===== src/rtl/mix_pkg.sv =====
// Shared sample width, mixer identity value and scheduler state encoding
// for the voice mixing tree.
package mix_pkg;

    localparam int SAMPLE_W = 18;
    localparam logic [SAMPLE_W-1:0] SILENCE = 18'h20000;

    typedef enum logic [1:0] {
        ST_IDLE  = 2'd0,
        ST_ISSUE = 2'd1,
        ST_DRAIN = 2'd2
    } state_t;

endpackage


===== src/rtl/mix_tag_pipe.sv =====
// Fixed-depth delay line carrying {valid, destination slot} alongside the
// external mixer so results can be written back without a mixer-side valid.
module mix_tag_pipe #(
    parameter int DEPTH = 3,
    parameter int W     = 4
) (
    input  logic         clk,
    input  logic         rst,
    input  logic [W-1:0] in_data,
    output logic [W-1:0] out_data
);

    logic [W-1:0] stage_q [DEPTH];
    logic [W-1:0] stage_d [DEPTH];

    always_comb begin
        stage_d[0] = in_data;
        for (int i = 1; i < DEPTH; i++) begin
            stage_d[i] = stage_q[i-1];
        end
    end

    always_ff @(posedge clk) begin
        if (rst) begin
            for (int i = 0; i < DEPTH; i++) begin
                stage_q[i] <= '0;
            end
        end else begin
            for (int i = 0; i < DEPTH; i++) begin
                stage_q[i] <= stage_d[i];
            end
        end
    end

    assign out_data = stage_q[DEPTH-1];

endmodule


===== src/rtl/voice_mix_sched.sv =====
// Schedules a binary-tree reduction of NVOICE voice samples through one
// shared, fixed-latency two-input mixer, one reduction per sample tick.
module voice_mix_sched
    import mix_pkg::*;
#(
    parameter int NVOICE  = 8,
    parameter int MIX_LAT = 3
) (
    input  logic                         clk,
    input  logic                         rst,
    input  logic                         sample_tick,
    input  logic [NVOICE*SAMPLE_W-1:0]   voice_data,
    input  logic [NVOICE-1:0]            voice_en,
    output logic [SAMPLE_W-1:0]          mix_a,
    output logic [SAMPLE_W-1:0]          mix_b,
    input  logic [SAMPLE_W-1:0]          mix_z,
    output logic [SAMPLE_W-1:0]          out_sample,
    output logic                         out_valid,
    output logic                         busy,
    output logic                         ovr
);

    localparam int IDX_W = $clog2(NVOICE);
    localparam logic [IDX_W-1:0] LAST_LEVEL = IDX_W'(IDX_W - 1);

    state_t              state_q, state_d;
    logic [IDX_W-1:0]    level_q, level_d;
    logic [IDX_W-1:0]    pair_q, pair_d;
    logic [SAMPLE_W-1:0] slot_q [NVOICE];
    logic [SAMPLE_W-1:0] slot_d [NVOICE];
    logic [SAMPLE_W-1:0] voice_w [NVOICE];
    logic [SAMPLE_W-1:0] out_sample_q, out_sample_d;
    logic                out_valid_q, out_valid_d;

    logic                issue;
    logic [IDX_W-1:0]    last_pair;
    logic [IDX_W-1:0]    idx_a, idx_b;
    logic [IDX_W:0]      tag_in, tag_out;
    logic                tag_vld;
    logic [IDX_W-1:0]    tag_dst;

    for (genvar gi = 0; gi < NVOICE; gi++) begin : g_voice
        assign voice_w[gi] = voice_data[gi*SAMPLE_W +: SAMPLE_W];
    end

    // Level L holds NVOICE >> (L+1) pairs; pair j reads slots 2j and 2j+1.
    assign last_pair = IDX_W'((NVOICE >> (int'(level_q) + 1)) - 1);
    assign idx_a     = IDX_W'({pair_q, 1'b0});
    assign idx_b     = idx_a | IDX_W'(1);

    assign issue = (state_q == ST_ISSUE) && !rst;
    assign mix_a = issue ? slot_q[idx_a] : SILENCE;
    assign mix_b = issue ? slot_q[idx_b] : SILENCE;

    assign busy = (state_q != ST_IDLE);
    assign ovr  = sample_tick && busy && !rst;

    assign tag_in  = {issue, pair_q};
    assign tag_vld = tag_out[IDX_W];
    assign tag_dst = tag_out[IDX_W-1:0];

    mix_tag_pipe #(
        .DEPTH (MIX_LAT),
        .W     (IDX_W + 1)
    ) u_tag_pipe (
        .clk      (clk),
        .rst      (rst),
        .in_data  (tag_in),
        .out_data (tag_out)
    );

    always_comb begin
        state_d      = state_q;
        level_d      = level_q;
        pair_d       = pair_q;
        out_sample_d = out_sample_q;
        out_valid_d  = 1'b0;
        for (int i = 0; i < NVOICE; i++) begin
            slot_d[i] = slot_q[i];
        end

        if (tag_vld) begin
            slot_d[tag_dst] = mix_z;
        end

        case (state_q)
            ST_IDLE: begin
                if (sample_tick) begin
                    for (int i = 0; i < NVOICE; i++) begin
                        slot_d[i] = voice_en[i] ? voice_w[i] : SILENCE;
                    end
                    level_d = '0;
                    pair_d  = '0;
                    state_d = ST_ISSUE;
                end
            end
            ST_ISSUE: begin
                if (pair_q == last_pair) begin
                    pair_d  = '0;
                    state_d = ST_DRAIN;
                end else begin
                    pair_d = pair_q + IDX_W'(1);
                end
            end
            ST_DRAIN: begin
                // The level is complete once its highest-numbered pair lands.
                if (tag_vld && (tag_dst == last_pair)) begin
                    if (level_q == LAST_LEVEL) begin
                        out_sample_d = mix_z;
                        out_valid_d  = 1'b1;
                        state_d      = ST_IDLE;
                    end else begin
                        level_d = level_q + IDX_W'(1);
                        state_d = ST_ISSUE;
                    end
                end
            end
            default: state_d = ST_IDLE;
        endcase
    end

    always_ff @(posedge clk) begin
        if (rst) begin
            state_q      <= ST_IDLE;
            level_q      <= '0;
            pair_q       <= '0;
            out_sample_q <= SILENCE;
            out_valid_q  <= 1'b0;
        end else begin
            state_q      <= state_d;
            level_q      <= level_d;
            pair_q       <= pair_d;
            out_sample_q <= out_sample_d;
            out_valid_q  <= out_valid_d;
        end
    end

    always_ff @(posedge clk) begin
        for (int i = 0; i < NVOICE; i++) begin
            slot_q[i] <= slot_d[i];
        end
    end

    assign out_sample = out_sample_q;
    assign out_valid  = out_valid_q;

endmodule


===== config.mk =====
export PLATFORM = ihp-sg13g2
export DESIGN_NAME = voice_mix_sched
export DESIGN_NICKNAME = d
export VERILOG_FILES = /design/src/rtl/mix_pkg.sv /design/src/rtl/mix_tag_pipe.sv /design/src/rtl/voice_mix_sched.sv
export SDC_FILE = /design/constraint.sdc
export NUM_CORES = 1
export LEC_CHECK = 0
export ABC_AREA = 0
export BUFFER_PORTS_ARGS = -buffer_cell sg13g2_buf_2
export CAP_MARGIN = 20
export CORE_MARGIN = 25
export CORE_UTILIZATION = 50
export CTS_BUF_LIST = sg13g2_buf_16
export DETAILED_ROUTE_END_ITERATION = 8
export PLACE_DENSITY = 0.77
export SYNTH_ARGS = -nofsm -noshare
export SYNTH_HDL_FRONTEND = slang
export SYNTH_HIERARCHICAL = 1
export SYNTH_SLANG_ARGS = --single-unit

===== constraint.sdc =====
create_clock -name clk -period 1.4 [get_ports clk]
set_input_delay 0.07 -clock clk [delete_from_list [all_inputs] [get_ports clk]]
set_output_delay 0.07 -clock clk [all_outputs]
set_load 0.02 [all_outputs]

==> impl_metrics.yaml, run 1 <==
sta:
  drv_fanout: 1
  min_period_over_period_pct: 96.2
  finalSetupViolations: 0
  slew_headroom_pct: 86.9
  fin_crit_ns: 1.35
  fin_setup_tns_ns: 0
  finalHoldViolCount: 0
  slew_viol_final: 0
  worst_pin_slew_ns: 0.329
  timing.fmax_ghz: 0.742
  fin_skew_ns: 0.00391
worst_setup_path:
  start_kind: "flip-flop"
  critPathRequiredTime_ns: 1.56
  path_class: "flip-flop to flip-flop"
  critPathMaxStageDelay_ns: 0.22
  end_kind: "flip-flop"
  cp.arrival_ns: 1.51
  slowest_stage: "dfrbpq_1"
  r2r_setup_slack_ns: 0.05
  path_cells: "nand2b_1 > o21ai_1 > a21o_2 > nand4_1 > buf_2 > buf_4 > mux2_1"
  critPathMaxFanout: 8
final_layout:
  fin_nets: 1997
  syn_to_final_growth_pct: 47.2
  utilization_pct: 74.6
  layout-drive-gt1-share_pct: 20.2
  num_antenna_cells: 0
  fin_cells: 1829
global_route:
  grt_max_degree: 17
  antenna_found_initial: 0
  grt_usage_pct: 12.4
  grt_overflow: 0
  grt_first_pass_wirelength_um: 85100
  grt_pass1_vias: 10976
placed_design:
  portBuffers: 229
  place_inst: 1617
  gp_congestion: 0.560
  hpwl_um: 40900
power_and_ir_drop:
  p_leak_nw: 863
  p_seq_share_pct: 47.1
  p_sw_mw: 3.04
  power_switching_share_pct: 18.0
  vdd_drop_max_mv: 13.0
  total_power_mw: 16.9
  powerDensity_mw_per_mm2: 604
  p_comb_share_pct: 10.8
  internal_power_mw: 13.8
  share_clk_of_total_power_pct: 42.1
drt:
  vias: 11065
  routedWlPerCell_um: 31.6
  via_per_inst: 6.05
  drc: 0
  ant_nets: 0
  drt-total-wl_um: 57800
  firstDrtPassIters: 5
  drt-initial-drc-count: 966
outcome:
  status: "finished, violations left"
  violations: "fanout limit"
synth:
  synthMuxAreaShare_pct: 9.04
  synth_most_common_cell: "dfrbpq_1"
  synth.top_cell.area_share_pct: 47.7
  postSynthCellCount: 1146
  synth_compound_area_share_pct: 14.9
  ys_seq_elements: 185
  yosysWarnings: 5
  ys.flop_type: "dfrbpq_1"
  synthSimpleGateAreaFrac_pct: 21.7
  synth_comb_area_leader: "simple AND/OR/NAND/NOR gates"
  ys_seq_area_share_pct: 47.7
  synthTopCellsByArea: "dfrbpq_1, mux4_1, o21ai_1"
  synth_xor_area_share_pct: 0.153
  synth_area_mm2: 0.0190
  synthTopCellsByCount: "dfrbpq_1, o21ai_1, a21oi_1"
  synth_cell_types: 34
  yosysTopAreaCell: "dfrbpq_1"
  syn-mean-instance-area_um2: 16.6
cts:
  cts_made_buffers: 49
  clockRootBuffer: "buf_16"
  path_clk_slew_ns: 0.02
  cts.htree.levels: 5
  cts.sinks: 185
  ctsLongestPathBuffers: 3
  tritoncts: "done"
  clk_latency_ns: 0.29
die:
  core_mm2: 0.0375
  floorplan.die.width_um: 245
  die_area_mm2: 0.0600
  initial_utilization_pct: 50.7
  tapCellCount: 0
  die_h_um: 245
  row_count: 51
  io-pin-count: 230
flow_run:
  max-cap-violations: 0
min_path:
  hold_class: "primary input to flip-flop"
layout make-up:
class                           count  area [um^2]
Timing Repair Buffer              573         6470
Clock buffer                       49         2220
Clock inverter                      7         38.1
Sequential cell                   185         9070
Inverter                           16         88.9
Tie cell                          185         1340
Multi-Input combinational cell    814         8720
Fill cell                        1516         9520
placed cells by master, fill, tap and decap left out, types with 3 or more instances in the layout:
master / instances
nand3b_1: 4
nor4_1: 3
mux4_1: 36
nor2_1: 12
a21oi_1: 150
o21ai_1: 151
nand3_1: 144
buf_8: 20
nor2b_1: 90
dfrbpq_2: 4
nand2_1: 4
buf_1: 128
nor3_1: 19
buf_4: 13
inv_1: 22
tiehi: 185
and2_1: 122
nor2b_2: 10
buf_16: 50
mux2_1: 19
dfrbpq_1: 181
dlygate4sd3_1: 152
nor2_2: 5
nand4_1: 4
buf_2: 259
a21o_1: 3
nand2b_1: 17
or2_1: 6
metrics by stage:
stage          cell area [um^2]  hold WS [ns]  setup WS, ns
3_3_place_gp              23000         0.240        0.0323
2_1_floorplan             20300         0.123         0.126
5_1_grt                   28000        0.0229      -0.00114
4_1_cts                   27800       0.00606        0.0235
6_report                  28000        0.0323        0.0528
3_5_place_dp              23000         0.241        0.0451
layer usage:
metal   wire, um  global-route usage [%]  up-vias
Metal5        36                       0        -
Metal4      4350                   0.987        4
Metal3     24000                    18.3      590
Metal2     29500                    31.6     5113
Metal1         -                       -     5358
cells by family after synthesis:
kind of cell	count (synthesis)
multiplexers	55
other	2
AND/OR/NAND/NOR	449
XOR/XNOR	2
AO/OA/AOI/OAI	308
buffers and inverters	145
flip-flops	185
worst max-delay path: cells and delay by family (launching register included):
kind                   cells  cell delay [ns]
AO/OA/AOI/OAI              2             0.33
AND/OR/NAND/NOR            2             0.26
buffers and inverters      2             0.26
flip-flops                 1             0.22
multiplexers               1             0.15
power groups by stage:
| stage | logic, mW | registers (mW) | clock network, mW |
|---|---|---|---|
| final | 1.82 | 7.95 | 7.11 |
| after global routing | 1.96 | 7.97 | 7.34 |
| after global placement | 1.43 | 7.96 | 0 |
| after CTS | 1.74 | 7.94 | 7.10 |
| after floorplan | 0.960 | 7.90 | 0 |
| after detailed placement | 1.46 | 7.98 | 0 |
path summary, 6_finish.rpt:
check	start	end	depth (start not counted)
worst max-delay path	level_q[1]$_SDFFE_PP0P_	out_sample[15]$_SDFFE_PP0P_	7
worst min-delay path	voice_en[0]	slot_q[0][0]$_DFF_P_	3
worst max register to register	level_q[1]$_SDFFE_PP0P_	out_sample[15]$_SDFFE_PP0P_	7
worst min register to register	u_tag_pipe/stage_q[0][2]$_SDFF_PP0_	u_tag_pipe/stage_q[0][6]$_SDFF_PP0_	1
registers in the layout (all words and copies together), names as in the netlist, named ones only:
signal,flops
slot_q,144
out_valid,1
level_q,3
pair_q,3
u_tag_pipe/stage_q,12
out_sample,18
state_q,2
repair_timing:
item                                    CTS  global route
setup buffers                             0             4
hold buffers                            152             0
gates resized for setup                  15            25
endpoints found under the setup margin   36           164
endpoints found under the hold margin   144             0
pin swaps                                 0             3
Note: power is estimated with default switching activity, not from simulation.
==> run 2, diff against run 1 <==
--- a/config.mk
+++ b/config.mk
@@ -12,7 +12,7 @@
 export CORE_UTILIZATION = 50
 export CTS_BUF_LIST = sg13g2_buf_16
 export DETAILED_ROUTE_END_ITERATION = 8
-export PLACE_DENSITY = 0.77
+export PLACE_DENSITY = 0.85
 export SYNTH_ARGS = -nofsm -noshare
 export SYNTH_HDL_FRONTEND = slang
 export SYNTH_HIERARCHICAL = 1
==> run 2 against run 1 <==
  * The flow still finishes with violations (fanout limit)
  * Die area is the same
  * Global-route usage up 0.67 points
  * Critical endpoint is now slot_q[0][1]$_DFF_P_
  * Highest routed layer unchanged
  * Via count rose by 5.1%
==> impl_metrics.yaml, run 2 (synthesis gave the netlist of run 1 again) <==
outcome:
  status: "finished, violations left"
  violations: "fanout limit"
die:
  die_area_mm2: 0.0600
  tapCellCount: 0
  io-pin-count: 230
  row_count: 51
  die_h_um: 245
  floorplan.die.width_um: 245
  core_mm2: 0.0375
  initial_utilization_pct: 50.7
final_layout:
  most-common-layout-cells: "buf_2, tiehi, dfrbpq_1"
  largest_reg_flops: 144
  final_common_cell: "buf_2"
  fin_cells: 1833
  num_antenna_cells: 0
  fin_nets: 2001
  layout-drive-gt1-share_pct: 20.1
  syn_to_final_growth_pct: 46.8
  utilization_pct: 74.4
  regMostFlops: "slot_q"
drt:
  routed.top_layer: "Metal5"
  wl_metal3_um: 24300
  drc: 0
  wl_metal4_um: 7370
  via_per_inst: 6.34
  wl_metal2_um: 29700
  drt-total-wl_um: 61500
  ant_nets: 0
  vias: 11630
  firstDrtPassIters: 5
  routedWlPerCell_um: 33.6
  drt-initial-drc-count: 1329
cts:
  ctsLongestPathBuffers: 3
  cts.sinks: 185
  tritoncts: "done"
  clockRootBuffer: "buf_16"
  cts.htree.levels: 5
  cts_made_buffers: 49
  path_clk_slew_ns: 0.02
  clk_latency_ns: 0.30
worst_setup_path:
  path_cells: "buf_1 > nor2b_1 > nand2_1 > buf_1 > a21oi_1 > o21ai_1"
  r2r_start: "u_tag_pipe/stage_q[0][11]$_SDFF_PP0_"
  path_class: "flip-flop to flip-flop"
  cp.arrival_ns: 1.53
  critPathMaxStageDelay_ns: 0.25
  start_kind: "flip-flop"
  end_kind: "flip-flop"
  critPathRequiredTime_ns: 1.56
  cp-startpoint: "u_tag_pipe/stage_q[0][11]$_SDFF_PP0_"
  critPathMaxFanout: 7
  cpMostUsedCell: "buf_1"
  slowest_stage: "nand2_1"
sta:
  hold_slack_ns: 0.0350
  rsz0062_at_grt: "yes"
  slew_headroom_pct: 87.0
  fin_setup_tns_ns: 0
  timing.fmax_ghz: 0.734
  slew_viol_final: 0
  finalHoldViolCount: 0
  fin_crit_ns: 1.36
  drv_fanout: 1
  worst_pin_slew_ns: 0.326
  fin_skew_ns: 0.00956
  finalSetupViolations: 0
  min_period_over_period_pct: 97.3
power_and_ir_drop:
  vdd_drop_max_mv: 19.5
  power_switching_share_pct: 18.4
  p_leak_nw: 883
  share_clk_of_total_power_pct: 42.2
  p_sw_mw: 3.11
  internal_power_mw: 13.8
  p_seq_share_pct: 47.0
  total_power_mw: 16.9
  p_comb_share_pct: 10.8
  powerDensity_mw_per_mm2: 607
min_path:
  hold_start: "voice_en[6]"
  hold_class: "primary input to flip-flop"
placed_design:
  portBuffers: 229
  gp_congestion: 0.563
  hpwl_um: 41000
  place_inst: 1611
global_route:
  antenna_found_initial: 0
  grt_max_degree: 17
  grt_first_pass_wirelength_um: 89200
  grt_overflow: 0
  grt_usage_pct: 13.0
  grt_pass1_vias: 11102
flow_run:
  max-cap-violations: 0
[run 2: cell count changes in the layout (fill, tap and decap cells not counted)]
cell,previous run,this run
nor3_2,2,1
dfrbpq_1,181,178
dfrbpq_2,4,7
nor3_1,19,20
buf_2,259,265
buf_8,20,16
nand2_2,2,1
buf_1,128,133
buf_4,13,11
buf_16,50,49
nand2_1,4,5
[run 2: path summary, 6_finish.rpt]
kind / to / slack (ns) / cells past startpoint
setup reg to reg: slot_q[0][1]$_DFF_P_ / 0.04 / 6
hold / removal: slot_q[6][9]$_DFF_P_ / 0.03 / 3
hold reg to reg: u_tag_pipe/stage_q[0][7]$_SDFF_PP0_ / 0.27 / 1
setup / recovery: slot_q[0][1]$_DFF_P_ / 0.04 / 6
[run 2: through the flow]
step,cell area (um^2),worst slack (ns)
after floorplan,20300,0.126
after global placement,22800,0.0870
after detailed placement,22800,0.0336
after CTS,27600,0.0175
after global routing,27900,-0.0383
final,27900,0.0374
[run 2: cell type report]
type                            instances  area [um^2]
Clock buffer                           49         2220
Clock inverter                          7         38.1
Inverter                               16         88.9
Fill cell                            1430         9610
Sequential cell                       185         9080
Multi-Input combinational cell        814         8710
Tie cell                              185         1340
Timing Repair Buffer                  577         6390
[run 2: metal layers]
| layer | vias up | global-route usage, % |
|---|---|---|
| Metal1 | 5365 | - |
| Metal2 | 5404 | 33.7 |
| Metal3 | 847 | 18.3 |
| Metal4 | 14 | 1.99 |
| Metal5 | - | 0 |
[run 2: critical path: cells and delay by family (launching register included)]
family	cells	cell delay, ns
AND/OR/NAND/NOR	2	0.41
buffers and inverters	2	0.36
AO/OA/AOI/OAI	2	0.26
flip-flops	1	0.21
[run 2: timing repair]
| item | 4_1_cts | 5_1_grt |
|---|---|---|
| pin swaps | 0 | 5 |
| gates resized for setup | 13 | 32 |
| endpoints found under the hold margin | 146 | 0 |
| setup endpoints to repair | 37 | 133 |
| hold buffers | 152 | 0 |
| setup buffers | 0 | 15 |
[run 2: power groups by stage]
stage                     Clock, mW  Combinational [mW]  Sequential [mW]
after detailed placement          0                1.44             7.98
after CTS                      7.07                1.73             7.94
after floorplan                   0               0.960             7.90
final                          7.14                1.83             7.96
after global routing           7.36                1.97             7.98
after global placement            0                1.39             7.96
==> run 3, diff against run 2 <==
--- a/config.mk
+++ b/config.mk
@@ -12,7 +12,8 @@
 export CORE_UTILIZATION = 50
 export CTS_BUF_LIST = sg13g2_buf_16
 export DETAILED_ROUTE_END_ITERATION = 8
-export PLACE_DENSITY = 0.85
+export PLACE_DENSITY = 0.82
+export SKIP_CTS_REPAIR_TIMING = 1
 export SYNTH_ARGS = -nofsm -noshare
 export SYNTH_HDL_FRONTEND = slang
 export SYNTH_HIERARCHICAL = 1
==> constraint.sdc (replaced) <==
create_clock -name clk -period 1.3 [get_ports clk]
set_input_delay 0.065 -clock clk [delete_from_list [all_inputs] [get_ports clk]]
set_output_delay 0.065 -clock clk [all_outputs]
set_load 0.02 [all_outputs]
==> run 3 against run 2 <==
  * The run ends with fanout limit, setup timing unresolved
  * Sequential power increased by 7.5%
  * Core utilization increased by 1.2 points
  * Wire length increased by 4.9%
  * Die area unchanged
  * Power increased by 8.4%
  * Worst setup slack got worse by 0.13 ns
  * Via count increased by 3.1%
  * Count of clock-buffer cells in the layout unchanged
  * Critical path type unchanged
  * Highest routed layer unchanged
==> impl_metrics.yaml, run 3 (synthesis gave the netlist of run 1 again) <==
cts:
  cts.sinks: 185
  path_clk_slew_ns: 0.02
  clockRootBuffer: "buf_16"
  ctsLongestPathBuffers: 3
  tritoncts: "done"
  clk_latency_ns: 0.30
  cts_made_buffers: 49
  cts.htree.levels: 5
drt:
  wl_metal2_um: 32200
  drt-total-wl_um: 64500
  vias: 11995
  via_per_inst: 6.49
  drc: 0
  routed.top_layer: "Metal5"
  wl_metal3_um: 24500
  drt-initial-drc-count: 1395
  firstDrtPassIters: 5
  wl_metal4_um: 7850
  routedWlPerCell_um: 34.9
  ant_nets: 0
global_route:
  grt_first_pass_wirelength_um: 77700
  grt_max_degree: 17
  grt_overflow: 0
  grt_usage_pct: 11.3
  antenna_found_initial: 0
  grt_pass1_vias: 10214
sta:
  fin_crit_ns: 1.39
  finalHoldViolCount: 0
  timing.fmax_ghz: 0.717
  worst_pin_slew_ns: 0.290
  drv_fanout: 1
  timing.final.ws_setup_ns: -0.0942
  finalSetupViolations: 8
  rsz0062_at_grt: "yes"
  slew_headroom_pct: 88.4
  hold_slack_ns: 0.0115
  fin_setup_tns_ns: -0.197
  fin_skew_ns: 0.0144
  slew_viol_final: 0
  min_period_over_period_pct: 107
placed_design:
  portBuffers: 229
  hpwl_um: 41300
  gp_congestion: 0.576
  place_inst: 1626
  dp_slack_ns: -0.0983
worst_setup_path:
  r2r_setup_slack_ns: -0.09
  critPathMaxFanout: 8
  start_kind: "flip-flop"
  end_kind: "flip-flop"
  cp-startpoint: "u_tag_pipe/stage_q[0][10]$_SDFF_PP0_"
  path_class: "flip-flop to flip-flop"
  rr_worst_depth: 6
  cp.arrival_ns: 1.52
  critPathRequiredTime_ns: 1.43
  r2r_start: "u_tag_pipe/stage_q[0][10]$_SDFF_PP0_"
  regToRegEndpoint: "slot_q[2][6]$_DFF_P_"
final_layout:
  most-common-layout-cells: "buf_2, tiehi, dfrbpq_1"
  final_common_cell: "buf_2"
  num_antenna_cells: 0
  regMostFlops: "slot_q"
  utilization_pct: 75.6
  fin_cells: 1849
  layout-drive-gt1-share_pct: 21.2
  seqCellArea_mm2: 0.00907
  fin_nets: 2017
  multi_input_area_mm2: 0.00874
  syn_to_final_growth_pct: 49.2
  fillCellCount: 1406
  largest_reg_flops: 144
min_path:
  hold-path-endpoint: "slot_q[6][15]$_DFF_P_"
  hold_class: "primary input to flip-flop"
  hold_start: "voice_data[123]"
  holdPathStages: 3
die:
  die_area_mm2: 0.0600
  initial_utilization_pct: 50.7
  floorplan.die.width_um: 245
  io-pin-count: 230
  die_h_um: 245
  row_count: 51
  tapCellCount: 0
  core_mm2: 0.0375
flow_run:
  max-cap-violations: 0
outcome:
  violations: "fanout limit, setup timing"
  status: "finished, violations left"
power_and_ir_drop:
  p_leak_nw: 863
  vdd_drop_max_mv: 10.2
  powerDensity_mw_per_mm2: 648
[run 3: worst max-delay path by stage]
stage                             endpoint  slack (ns)  cells after the start
6_report              slot_q[2][6]$_DFF_P_       -0.09                      6
5_1_grt               slot_q[4][2]$_DFF_P_       -0.11                      8
4_1_cts                           mix_a[2]       -0.25                      7
3_5_place_dp         slot_q[1][16]$_DFF_P_        -0.1                      9
3_3_place_gp   out_sample[11]$_SDFFE_PP0P_        0.07                      7
2_1_floorplan  out_sample[15]$_SDFFE_PP0P_        0.03                     10
[run 3: routing by layer]
layer / up-vias / global-route usage [%]
Metal1: 5401 / -
Metal2: 5598 / 28.5
Metal3: 974 / 17.1
Metal4: 22 / 0.909
Metal5: - / 0
[run 3: layout make-up]
type	instances	share of cell area, %
Clock buffer	49	7.85
Clock inverter	7	0.134
Inverter	16	0.314
Multi-Input combinational cell	814	30.8
Sequential cell	185	32.0
Tie cell	185	4.74
Timing Repair Buffer	593	24.1
[run 3: power breakdown]
part,internal [mW],switching [mW]
Combinational,1.09,0.970
Clock,5.48,2.25
Sequential,8.36,0.204
[run 3: critical path, cell delays in order, from the launching register on]
cell and delay [ns]:
dfrbpq_1 0.18, buf_2 0.13, nand2b_1 0.15, or2_1 0.21
buf_1 0.25, a21oi_1 0.15, o21ai_1 0.17
[run 3: stage by stage]
| stage | area [um^2] | power [mW] |
|---|---|---|
| after floorplan | 20300 | 9.55 |
| after global placement | 23000 | 10.1 |
| after detailed placement | 23000 | 10.2 |
| after CTS | 25300 | 17.8 |
| after global routing | 28300 | 18.7 |
| final | 28300 | 18.4 |
